--- src/rtl/multicycle_control.sv ---
// Multi-cycle MIPS control unit: sequences each instruction through
// FETCH/DECODE/EXEC/MEM/WB and drives the datapath strobes per state.
// It handshakes with a shared instruction/data memory, traps illegal opcodes
// into an absorbing HALT state, and counts retired instructions.
module multicycle_control #(
    parameter int OPCODE_W = 6,
    parameter int ALUOP_W  = 3,
    parameter int CNT_W    = 16
) (
    input  logic                clk,
    input  logic                rst,
    input  logic [OPCODE_W-1:0] opcode,
    input  logic                zero,
    input  logic                mem_ready,
    output logic                mem_req,
    output logic                mem_we,
    output logic                iord,
    output logic                ir_write,
    output logic                pc_write,
    output logic                pc_src,
    output logic                reg_dst,
    output logic                reg_write,
    output logic                alu_src,
    output logic                mem_to_reg,
    output logic [ALUOP_W-1:0]  alu_op,
    output logic                illegal,
    output logic [2:0]          state,
    output logic [CNT_W-1:0]    retired
);

    typedef enum logic [2:0] {
        FETCH  = 3'd0,
        DECODE = 3'd1,
        EXEC   = 3'd2,
        MEM    = 3'd3,
        WB     = 3'd4,
        HALT   = 3'd5
    } state_t;

    state_t              state_reg;
    state_t              state_next;
    logic [OPCODE_W-1:0] op_q;
    logic                retire;

    // Opcode classes are derived from the registered opcode only, so the IR
    // may change after DECODE without disturbing the instruction in flight.
    logic op_hi_zero;
    logic op_rtype;
    logic op_lw;
    logic op_sw;
    logic op_bne;
    logic live_legal;

    // True when the opcode belongs to the supported instruction set.
    function automatic logic is_legal(input logic [OPCODE_W-1:0] op);
        logic ok;
        ok = 1'b0;
        if ((op >> 4) == '0) begin
            case (op[3:0])
                4'h0, 4'h1, 4'h2, 4'h6, 4'h7, 4'h8, 4'hA, 4'hE: ok = 1'b1;
                default:                                         ok = 1'b0;
            endcase
        end
        return ok;
    endfunction

    // ALU operation code for a legal opcode's low nibble.
    function automatic logic [ALUOP_W-1:0] alu_code(input logic [3:0] op);
        logic [ALUOP_W-1:0] code;
        case (op)
            4'h0:              code = ALUOP_W'(0);
            4'h1:              code = ALUOP_W'(1);
            4'h2, 4'h8, 4'hA:  code = ALUOP_W'(2);
            4'h6, 4'hE:        code = ALUOP_W'(3);
            4'h7:              code = ALUOP_W'(4);
            default:           code = ALUOP_W'(0);
        endcase
        return code;
    endfunction

    assign state      = state_reg;
    assign live_legal = is_legal(opcode);
    assign op_hi_zero = ((op_q >> 4) == '0);
    assign op_rtype   = op_hi_zero && (op_q[3:0] == 4'h0 || op_q[3:0] == 4'h1 ||
                                       op_q[3:0] == 4'h2 || op_q[3:0] == 4'h6 ||
                                       op_q[3:0] == 4'h7);
    assign op_lw      = op_hi_zero && (op_q[3:0] == 4'h8);
    assign op_sw      = op_hi_zero && (op_q[3:0] == 4'hA);
    assign op_bne     = op_hi_zero && (op_q[3:0] == 4'hE);

    // Next-state, per-state strobes and the retire pulse; reset forces every
    // strobe low so memory never sees a request while the unit is in reset.
    always_comb begin
        state_next = state_reg;
        mem_req    = 1'b0;
        mem_we     = 1'b0;
        iord       = 1'b0;
        ir_write   = 1'b0;
        pc_write   = 1'b0;
        pc_src     = 1'b0;
        reg_dst    = 1'b0;
        reg_write  = 1'b0;
        alu_src    = 1'b0;
        mem_to_reg = 1'b0;
        alu_op     = '0;
        retire     = 1'b0;

        case (state_reg)
            FETCH: begin
                mem_req = 1'b1;
                if (mem_ready) begin
                    ir_write   = 1'b1;
                    pc_write   = 1'b1;
                    state_next = DECODE;
                end
            end
            DECODE: begin
                state_next = live_legal ? EXEC : HALT;
            end
            EXEC: begin
                alu_op = alu_code(op_q[3:0]);
                if (op_lw || op_sw) begin
                    alu_src    = 1'b1;
                    state_next = MEM;
                end else if (op_bne) begin
                    if (!zero) begin
                        pc_write = 1'b1;
                        pc_src   = 1'b1;
                    end
                    retire     = 1'b1;
                    state_next = FETCH;
                end else begin
                    state_next = WB;
                end
            end
            MEM: begin
                mem_req = 1'b1;
                iord    = 1'b1;
                mem_we  = op_sw;
                if (mem_ready) begin
                    if (op_sw) begin
                        retire     = 1'b1;
                        state_next = FETCH;
                    end else begin
                        state_next = WB;
                    end
                end
            end
            WB: begin
                reg_write  = 1'b1;
                reg_dst    = op_rtype;
                mem_to_reg = op_lw;
                retire     = 1'b1;
                state_next = FETCH;
            end
            HALT: begin
                state_next = HALT;
            end
            default: begin
                state_next = FETCH;
            end
        endcase

        if (rst) begin
            mem_req    = 1'b0;
            mem_we     = 1'b0;
            iord       = 1'b0;
            ir_write   = 1'b0;
            pc_write   = 1'b0;
            pc_src     = 1'b0;
            reg_dst    = 1'b0;
            reg_write  = 1'b0;
            alu_src    = 1'b0;
            mem_to_reg = 1'b0;
            alu_op     = '0;
            retire     = 1'b0;
        end
    end

    // State register, opcode capture, sticky illegal flag and retire counter.
    always_ff @(posedge clk or posedge rst) begin
        if (rst) begin
            state_reg <= FETCH;
            op_q      <= '0;
            illegal   <= 1'b0;
            retired   <= '0;
        end else begin
            state_reg <= state_next;
            if (state_reg == DECODE) begin
                op_q <= opcode;
                if (!live_legal) begin
                    illegal <= 1'b1;
                end
            end
            if (retire) begin
                retired <= retired + CNT_W'(1);
            end
        end
    end

endmodule

--- config.mk ---
export PLATFORM = ihp-sg13g2
export DESIGN_NAME = multicycle_control
export DESIGN_NICKNAME = d
export VERILOG_FILES = /design/src/rtl/multicycle_control.sv
export SDC_FILE = /design/constraint.sdc
export NUM_CORES = 1
export LEC_CHECK = 0
export BUFFER_PORTS_ARGS = -buffer_cell sg13g2_buf_2
export CORE_MARGIN = 20
export CORE_UTILIZATION = 39
export DETAILED_ROUTE_END_ITERATION = 6
export MAX_ROUTING_LAYER = Metal4
export SLEW_MARGIN = 20
export SYNTH_ARGS = -nofsm -noshare
export SYNTH_HDL_FRONTEND = slang
export SYNTH_SLANG_ARGS = --single-unit
export TNS_END_PERCENT = 20
--- constraint.sdc ---
create_clock -name clk -period 1.6 [get_ports clk]
set_clock_uncertainty 0.05 [all_clocks]
set_input_delay 0.08 -clock clk [delete_from_list [all_inputs] [get_ports clk]]
set_output_delay 0.08 -clock clk [all_outputs]
set_load 0.01 [all_outputs]
After elaboration in Yosys (flattened, before gate mapping):

Memories as Yosys holds them, arrays and structs flattened.
Cells that the tools add are included.

* register bits after elaboration: 26
* bits in read-only memories: 64
* word-level logic and storage cells: 79
* memories kept: 2

Memory list
* (no name shown): depth 16, width 3, read ports 1, clocked after Yosys merged registers in 0, wr ports 0, line 70 `case (op)`
* (no name shown): depth 16, width 1, read ports 1, clocked after Yosys merged registers in 0, wr ports 0, line 59 `case (op[3:0])`

* add/subtract/negate cells: 1
* equality and inequality tests: 14
* mux-type cells: 41
* bitwise gates (word level): 1
* reduce and logical (&&, ||, !) cells: 16

Operator list (count)
* 1-bit 2-to-1 mux: 30
* 3-bit 2-to-1 mux: 8
* 16-bit by 1-bit adder with 16-bit output (second input constant): 1
* 3-bit one-hot mux with 5 select lines: 1
* 4-bit equality test (second input constant): 3
* 6-bit logical NOT: 2
* 4-bit by 3-bit equality test with 1-bit output (second input constant): 2
* 3-bit by 2-bit equality test with 1-bit output (second input constant): 2
* 3-bit equality test (second input constant): 2
* 1-bit logical OR: 5
* 4-bit by 1-bit equality test with 1-bit output (second input constant): 1
* 4-bit by 2-bit equality test with 1-bit output (second input constant): 1
* 1-bit logical AND: 4
* 4-bit logical NOT: 1
* 2-bit inequality test (second input constant): 2
* 2-bit AND reduction: 2
* 3-bit by 1-bit equality test with 1-bit output (second input constant): 1
* 3-bit logical NOT: 1
* 1-bit one-hot mux with 3 select lines: 1
* 1-bit one-hot mux with 2 select lines: 1
* 2-bit OR reduction: 1
* 1-bit NOT: 1

Logic depth before layout (Yosys ltp):

Gate-level depths: netlist (run 1).

* depth after elaboration: 8
* mapped depth: 7
* depth with buffers taken out: 5

Worst setup path after synthesis (run 1):

Ideal clock, no wire load.

* path type: input -> output
* from: input rst
* to: output reg_dst
* arrival time: 1190 ps
* required time: 1470 ps
* slack: 280 ps
* stages on the path: 6
* cell sequence: inv_1 nand3_1 buf_1 buf_2 nor4_1 nor2b_1

* cells in the longest elaborated chain, start to end: 1

RTL lines
* start, declared: line 11 `input logic rst,`
* 1-bit 2-to-1 mux: line 164 `if (rst) begin`
* end, declared: line 21 `output logic reg_dst,`

Every way passes these cells.

Worst setup path in the final report (run 1):

* from: register state_reg[1] (netlist: state[1])
* to: output reg_dst

* cells in the longest elaborated chain, start to end: 3

RTL lines
* start, declared: line 40 `state_t state_reg;`
* start signal, assigned: line 188 `state_reg <= state_next;`
* 3-bit equality test: line 108 `case (state_reg)`
* 1-bit 2-to-1 mux: line 108
* 1-bit 2-to-1 mux: line 164

Every way passes these cells.

==> results of run 1 <==
-- logic make-up (layout without fill, tap and decap cells) --
| logic type | count (synthesis) | in the layout | share of synthesized area |
|---|---|---|---|
| muxes | 4 | 4 | 0.02747 |
| buffers and inverters | 13 | 71 | 0.04739 |
| xor gates and xnor gates | 15 | 15 | 0.08242 |
| DFF | 26 | 26 | 0.4821 |
| and+or+nand+nor | 63 | 63 | 0.2253 |
| AOI/OAI and AO/OA | 32 | 32 | 0.1353 |
-- critical path, cell delays in order (launching register included) --
cell and delay (ps):
dfrbpq_1 190, buf_1 140, nor2_1 100, nand3_1 240
nor4_1 150, nor2b_1 140, buf_2 100
-- through the flow --
stage          hold slack, ps  worst slack, ps  cells  area [um^2]
4_1_cts                 23.24            191.4    211         3148
5_1_grt                 14.96            32.92    211         3148
6_report                32.79            211.4    211         3148
2_1_floorplan           125.6            279.5    153         2642
3_3_place_gp            207.8            323.5    202         3032
3_5_place_dp            205.0            284.1    202         3032
-- synth_stat cells --
cell       n  area, um^2
dfrbpq_1  26        1274
nand2_1   13       94.35
o21ai_1   11       99.79
xor2_1    10       145.2
a21oi_2    9       130.6
a21oi_1    8       72.58
nand3_1    8       72.58
nor2_1     8       58.06
inv_1      7       38.10
nand4_1    5       54.43
nor3_1     5       45.36
xnor2_1    5       72.58
mux2_1     4       72.58
nand2b_1   3       27.22
nand3b_1   3       38.10
nor2b_1    3       27.22
nor4_1     3       32.66
a21o_1     2       25.40
a221oi_1   2       29.03
and2_1     2       18.14
and3_1     2       25.40
and4_1     2       29.03
buf_2      2       18.14
buf_8      2       47.17
or2_1      2       18.14
buf_1      1       7.258
buf_4      1       14.52
nor2_2     1       10.89
nor2b_2    1       12.70
nor3_2     1       16.33
or4_1      1       14.52
-- per-layer routing --
metal	share of wire	wire, um
Metal3	0.48	2521
Metal5	0	0
Metal4	0.0094	50
Metal2	0.51	2724
-- where the power goes --
group,internal [uW],switching [uW]
sequential,1110,125
clock,119,133
combinational,274,341
total,1510,599
-- worst paths after layout --
check                                  from     endpoint  slack [ps]  cells after the start
worst max-delay path               state[1]      reg_dst         210                      6
worst min-delay path              opcode[4]      op_q[4]          30                      2
worst max register to register     state[0]   retired[7]         260                      6
worst min register to register  retired[15]  retired[15]         230                      1
max in group asynchronous               rst      op_q[5]         840                      4
min in group asynchronous               rst   retired[6]         170                      2
-- area by class of cell --
| cell class | instances | area [um^2] |
|---|---|---|
| clock inverter | 2 | 10.89 |
| fill | 403 | 3368 |
| timing repair buffer | 57 | 509.8 |
| inverter | 7 | 38.10 |
| multi-input combinational | 114 | 1243 |
| clock buffer | 5 | 72.58 |
| sequential | 26 | 1274 |
-- timing repair --
item                                    CTS  global route
endpoints found under the hold margin     2             0
endpoints found under the setup margin    0             0
hold buffers                              2             0
==> impl_metrics.tcl, run 1 <==
set metrics [dict create \
    place_congestion 0.6832 \
    status "complete, no violations" \
    dieArea_mm2 0.01496 \
    num_rows 21 \
    period_needed_ps 1389 \
    grt_util_metal3 0.08391 \
    grt_pass1_wl_mm 8.092 \
    syn_area_per_cell_um2 17.27 \
    root_buffer "buf_4" \
    endpoint_kind "output port" \
    fin_tns_setup_ps 0 \
    syn-num-nets 163 \
    post_cts_resized 0 \
    grt_pass1_vias 1273 \
    ys_seq_area_frac 0.4821 \
    die_h_um 122.3 \
    ir_worst_vdd_uv 10560 \
    ys_types 31 \
    insertion_delay_ps 190 \
    grt_overflow 0 \
    die_width_um 122.3 \
    yosysWarnings 1 \
    hold_viol 0 \
    post_drt_wl_per_cell_um 25.10 \
    rsz0062_at_grt "no" \
    start_util 0.4055 \
    clock_sink_count 26 \
    power_density_mw_per_mm2 668.6 \
    setup_viol 0 \
    ant_nets 0 \
    syn_area_mm2 0.002642 \
    p_leak_uw 0.2227 \
    use_metal2 0.1178 \
    slew_headroom 0.8506 \
    synthToLayoutAreaGrowth_pct 19.16 \
    clk_path_buf_depth 2 \
    totalWireLength_mm 5.296 \
    grt_use_total 0.06901 \
    place_hpwl_mm 4.311 \
    final_util 0.4832 \
    largest_register_ffs 16 \
    drc 0 \
    vias 1248 \
    final_common_cell "buf_2" \
    drv_cap 0 \
    critPathKind "register to output port" \
    tritoncts "built" \
    drv_slew 0 \
    worst_hold_path_type "input pin to register" \
    grt_max_degree 9 \
    tightest_slew_ps 374.7 \
    fin_nets 221 \
    drt_pre_antenna_iters 4 \
    path_clk_slew_ps 40 \
    worstPathArrival_ps 1260 \
    use_metal4 0.0006491 \
    finalPower_uw 2105 \
    taps 0 \
    start_kind "register" \
    synthCells 153 \
    cts_made_buffers 5 \
    cts_setup_buffers 0 \
    min_period_over_period 0.8679 \
    drv_fanout 0 \
    ctsHtreeMaxLevel 2 \
    fmax_ghz 0.7201 \
    io_pins 43 \
    path_max_fanout 8 \
    drive_above_1_share 0.2844 \
    diodes 0 \
    coreArea_mm2 0.006516 \
    grt_busiest_layer "Metal2" \
    layout.cells.most_common_list "buf_2 (43), dfrbpq_1 (26), nand2_1 (13)" \
    cp_data_required_time_ps 1470 \
    antenna_found_initial 0 \
    drt_iter0_markers 93 \
    via_per_inst 5.915 \
    ys_ff_latch 26 \
    portBuffers 42 \
]
(Power assumes the default switching activity.)
==> inputs of run 2 (changes only) <==
CTS_BUF_LIST = sg13g2_buf_8   (was default)
==> run 2 against run 1 <==
Against the previous run: total power increased by 6.3%; global-route usage is 0.059 points lower; wire length is 0.57% lower; sequential share of layout area is 0.16 points lower; first-iteration DRC count increased by 7.5%; critical path type is now register to register; critical endpoint is now retired[7].
==> impl_metrics.tcl, run 2 (synthesis gave the netlist of run 1 again) <==
set metrics [dict create \
    status "complete, no violations" \
    worstHoldEndpoint "op_q[2]" \
    finalNonFillerCells 209 \
    clock_sink_count 26 \
    totalWireLength_mm 5.266 \
    num_rows 21 \
    grt_pass1_wl_mm 8.078 \
    fmax_ghz 0.7440 \
    power_density_mw_per_mm2 708.1 \
    final_common_cell "buf_2" \
    io_pins 43 \
    cp_slowest_stage_delay_ps 260 \
    layout.cells.most_common_list "buf_2 (43), dfrbpq_1 (26), nand2_1 (13)" \
    antenna_found_initial 0 \
    cp_slowest_cell "dfrbpq_1" \
    cp_data_required_time_ps 1570 \
    path_max_fanout 8 \
    post_drt_wl_per_cell_um 25.20 \
    slew_headroom 0.8506 \
    hold_depth 3 \
    wl_metal4_um 75 \
    drt-metal2-wl_mm 2.652 \
    internal-power_uw 1622 \
    seq_power_share 0.555 \
    synthToLayoutAreaGrowth_pct 19.64 \
    setup_viol 0 \
    vias 1249 \
    root_buffer "buf_8" \
    min_period_over_period 0.8400 \
    dieArea_mm2 0.01496 \
    insertion_delay_ps 140 \
    dp_cells 202 \
    critPathKind "register to register" \
    cts_setup_buffers 0 \
    drc 0 \
    coreArea_mm2 0.006516 \
    p_clk_frac 0.172 \
    grt_max_degree 9 \
    hold_viol 0 \
    drv_fanout 0 \
    start_util 0.4055 \
    worst_hold_path_type "input pin to register" \
    clk_path_buf_depth 2 \
    r2r-end "retired[7]" \
    post_cts_resized 0 \
    via_per_inst 5.976 \
    drv_slew 0 \
    ant_nets 0 \
    path_delay_family "compound AO/OA/AOI/OAI gates" \
    drt_pre_antenna_iters 4 \
    die_h_um 122.3 \
    path_cells "nand2_1 -> or4_1 -> a21o_1 -> buf_2 -> a21oi_1 -> xor2_1" \
    place_congestion 0.6832 \
    ctsHtreeMaxLevel 2 \
    p_sw_frac 0.2753 \
    taps 0 \
    diodes 0 \
    postCtsHoldBufs 0 \
    tritoncts "built" \
    r2r_cells 6 \
    hp-start "opcode[2]" \
    r2r-start "state[0]" \
    drive_above_1_share 0.2871 \
    portBuffers 42 \
    worstPathArrival_ps 1310 \
    tightest_slew_ps 374.5 \
    fin_nets 219 \
    fin_tns_setup_ps 0 \
    ir_worst_vdd_uv 10610 \
    cp_num_buf_inv 1 \
    period_needed_ps 1344 \
    start_kind "register" \
    comb_power_share 0.273 \
    switching_power_uw 616.3 \
    grt_use_total 0.06842 \
    r2r_setup_slack_ps 260 \
    endpoint_kind "register" \
    finalPower_uw 2238 \
    p_leak_uw 0.2241 \
    cts_made_buffers 5 \
    rsz0062_at_grt "no" \
    grt_overflow 0 \
    drt_iter0_markers 100 \
    path_clk_slew_ps 30 \
    largest_register_ffs 16 \
    grt_pass1_vias 1267 \
    drv_cap 0 \
    place_hpwl_mm 4.311 \
    dr_wl_metal3_mm 2.538 \
    die_width_um 122.3 \
]
[run 2: stage by stage]
step                  util  hold WS (ps)  setup slack [ps]  instance area [um^2]
floorplan                -         125.6             279.5                  2642
CTS                 0.4851         51.60             252.4                  3161
finish              0.4851         60.04             256.0                  3161
global route        0.4851         61.38             104.9                  3161
global placement    0.4653         207.8             323.5                  3032
detailed placement  0.4653         205.0             284.1                  3032
[run 2: worst register-to-register path, stage by stage (launching register included)]
cell and delay, ps:
dfrbpq_1 260, nand2_1 100, or4_1 210, a21o_1 210
buf_2 170, a21oi_1 110, xor2_1 110
[run 2: worst max path at each step]
stage,from,endpoint,slack (ps),cells after the start
after floorplan,rst,reg_dst,280,6
final,state[0],retired[7],260,6
after CTS,state[1],reg_dst,250,6
after detailed placement,state[0],retired[7],280,6
after global placement,state[0],retired[7],320,6
after global routing,state[1],reg_dst,100,6
[run 2: power by group through the flow]
stage	combinational (uW)	clock, uW	sequential (uW)
after floorplan	434	0	1230
after global placement	599	0	1240
after detailed placement	612	0	1250
after CTS	615	396	1240
after global routing	672	416	1260
final	611	386	1240
[run 2: routing by layer]
layer / share of wire / GRT usage / vias up
Metal2: 0.50 / 0.1146 / 563
Metal4: 0.014 / 0.0006491 / 0
Metal1: - / - / 667
Metal5: 0 / - / -
Metal3: 0.48 / 0.08490 / 19
[run 2: layout make-up]
type                            instances  area, um^2
Fill cell                             397        3355
Sequential cell                        26        1274
Clock buffer                            5       117.9
Inverter                                7       38.10
Clock inverter                          2       10.89
Multi-Input combinational cell        114        1243
Timing Repair Buffer                   55       477.2
==> inputs of run 3 (changes only) <==
ABC_AREA = 1   (was default)
clock period = 1.4 ns   (was 1.6 ns; I/O delays follow)
==> run 3 against run 2 <==
Against the previous run: cell area is 3.1% lower; largest power group unchanged; non-clock buffer count fell by 1; sequential cell count is the same; wire length shrank 10%; combinational power decreased by 5.7%; critical path depth is 3 higher; total power increased by 6.5%; clock power rose by 16%.
==> impl_metrics.tcl, run 3 <==
set metrics [dict create \
    start_kind "register" \
    via_per_inst 5.339 \
    post_drt_wl_per_cell_um 21.45 \
    clk_path_buf_depth 2 \
    drv_cap 0 \
    totalWireLength_mm 4.740 \
    start_util 0.4103 \
    fin_nets 231 \
    fillers 370 \
    place_hpwl_mm 3.866 \
    dr_wl_metal3_mm 2.056 \
    synthCells 161 \
    syn_area_per_cell_um2 15.26 \
    taps 0 \
    grt_pass1_vias 1230 \
    period_needed_ps 1294 \
    die_h_um 119.4 \
    r2r_cells 9 \
    path_clk_slew_ps 30 \
    r2r_setup_slack_ps 110 \
    slew_headroom 0.9262 \
    largest_register_ffs 16 \
    hold_slack_ps 58.04 \
    wl_metal4_um 16 \
    worstHoldEndpoint "op_q[0]" \
    ys_types 23 \
    path_max_fanout 7 \
    final_common_cell "buf_2" \
    num_rows 20 \
    p_leak_uw 0.1949 \
    tightest_slew_ps 185.0 \
    drive_above_1_share 0.2760 \
    dp_cells 212 \
    grt_overflow 0 \
    power_density_mw_per_mm2 778.0 \
    layout.cells.most_common_list "buf_2 (42), dfrbpq_1 (26), inv_1 (20), nand2_1 (20), nand3_1 (19)" \
    grt_pass1_wl_mm 7.365 \
    syn-num-nets 171 \
    grt_max_degree 9 \
    synth_ff_type "dfrbpq_1" \
    finalNonFillerCells 221 \
    ir_worst_vdd_uv 6208 \
    ctsHtreeMaxLevel 2 \
    clock_sink_count 26 \
    synth_area_leader_cell "dfrbpq_1" \
    drt_pre_antenna_iters 4 \
    synth_common_cells "dfrbpq_1 (26), nand2_1 (21), inv_1 (19), nand3_1 (19), nor2_1 (16)" \
    coreArea_mm2 0.005988 \
    tritoncts "built" \
    io_pins 43 \
    portBuffers 42 \
    critPathKind "register to register" \
    cp_data_required_time_ps 1370 \
    diodes 0 \
    dieArea_mm2 0.01425 \
    min_period_over_period 0.9241 \
    place_congestion 0.6559 \
    insertion_delay_ps 140 \
    ys_top_cells_by_area "dfrbpq_1 (52%), nand3_1 (7.0%), nand2_1 (6.2%)" \
    ys_ff_latch 26 \
    ys_seq_area_frac 0.5185 \
    worstPathArrival_ps 1260 \
    synthToLayoutAreaGrowth_pct 24.67 \
    drc 0 \
    synth_most_common_cell "dfrbpq_1" \
    r2r-end "retired[3]" \
    r2r-start "op_q[3]" \
    worst_hold_path_type "input pin to register" \
    hold_viol 0 \
    vias 1180 \
    crit_start "op_q[3]" \
    ant_nets 0 \
    drv_slew 0 \
    syn_area_mm2 0.002457 \
    yosysWarnings 1 \
    setup_viol 0 \
    status "complete, no violations" \
    cp_slowest_stage_delay_ps 210 \
    cts_made_buffers 5 \
    antenna_found_initial 0 \
    drt-metal2-wl_mm 2.666 \
    fmax_ghz 0.7730 \
    root_buffer "buf_8" \
    cp_slowest_cell "dfrbpq_1" \
    hold_depth 3 \
    drt_iter0_markers 77 \
    grt_use_total 0.06619 \
    die_width_um 119.4 \
    hp-start "opcode[0]" \
    drv_fanout 0 \
    path_cells "inv_2 -> nor2_2 -> nand2_1 -> nor2_2 -> nand3_1 -> nand2_2 -> nand3_1 -> nor2b_2 -> xor2_1" \
    endpoint_kind "register" \
    netlist.area_leader.share 0.5185 \
]
-- run 3: cell count changes after synthesis, sizes merged, moves of 3 or more --
cell / previous run / this run
inv: 7 / 21
nand3: 8 / 19
nor2: 9 / 19
nand2: 13 / 22
buf: 6 / 1
xor2: 10 / 5
a21oi: 17 / 13
mux2: 4 / 0
nand3b: 3 / 0
nand4: 5 / 2
nor2b: 4 / 7
nor3: 6 / 3
-- run 3: per-layer routing --
metal   GRT usage  up-vias  part of all wire
Metal5          -        -                 0
Metal4          0        0            0.0034
Metal3    0.07569        6              0.43
Metal2     0.1197      510              0.56
Metal1          -      664                 -
-- run 3: stage by stage --
stage / worst slack (ps) / power (uW) / TNS (ps) / utilization / instance area, um^2
2_1_floorplan: 155.9 / 1714 / 0 / - / 2459
3_3_place_gp: 122.4 / 1937 / 0 / 0.4852 / 2905
3_5_place_dp: 115.7 / 1940 / 0 / 0.4852 / 2905
4_1_cts: 95.36 / 2394 / 0 / 0.5067 / 3034
5_1_grt: -9.495 / 2503 / -9.495 / 0.5115 / 3063
6_report: 106.3 / 2383 / 0 / 0.5115 / 3063
-- run 3: worst max path at each step --
stage | end
global placement | retired[9]
detailed placement | retired[3]
floorplan | retired[9]
CTS | retired[3]
global route | retired[15]
finish | retired[3]
-- run 3: what timing repair did --
| action | CTS | global route |
|---|---|---|
| hold buffers | 0 | 0 |
| endpoints found under the setup margin | 0 | 5 |
| setup buffers | 0 | 2 |
| gates resized for setup | 0 | 4 |
-- run 3: logic make-up (layout without fill, tap and decap cells) --
group / after synthesis / after routing / synth area share
buf+inv: 22 / 82 / 0.05244
xor+xnor: 12 / 12 / 0.07090
simple gates: 78 / 78 / 0.2718
compound gates: 23 / 23 / 0.08641
flops: 26 / 26 / 0.5185
-- run 3: report_power, final --
part | switching, uW | internal [uW] | total [uW]
sequential | 106 | 1250 | 1360
clock | 180 | 268 | 448
combinational | 344 | 232 | 576
-- run 3: cell type report --
type | count | area, um^2 | share of cell area
multi-input combinational | 113 | 1069 | 0.3489
sequential | 26 | 1274 | 0.4159
timing repair buffer | 54 | 468.1 | 0.1528
inverter | 21 | 123.4 | 0.04028
clock inverter | 2 | 10.89 | 0.003554
clock buffer | 5 | 117.9 | 0.03851
-- run 3: critical path, delay by kind of cell (launching register included) --
kind,cells,cell delay (ps)
buffers and inverters,1,60
DFF,1,210
xor gates and xnor gates,1,110
and+or+nand+nor,7,740
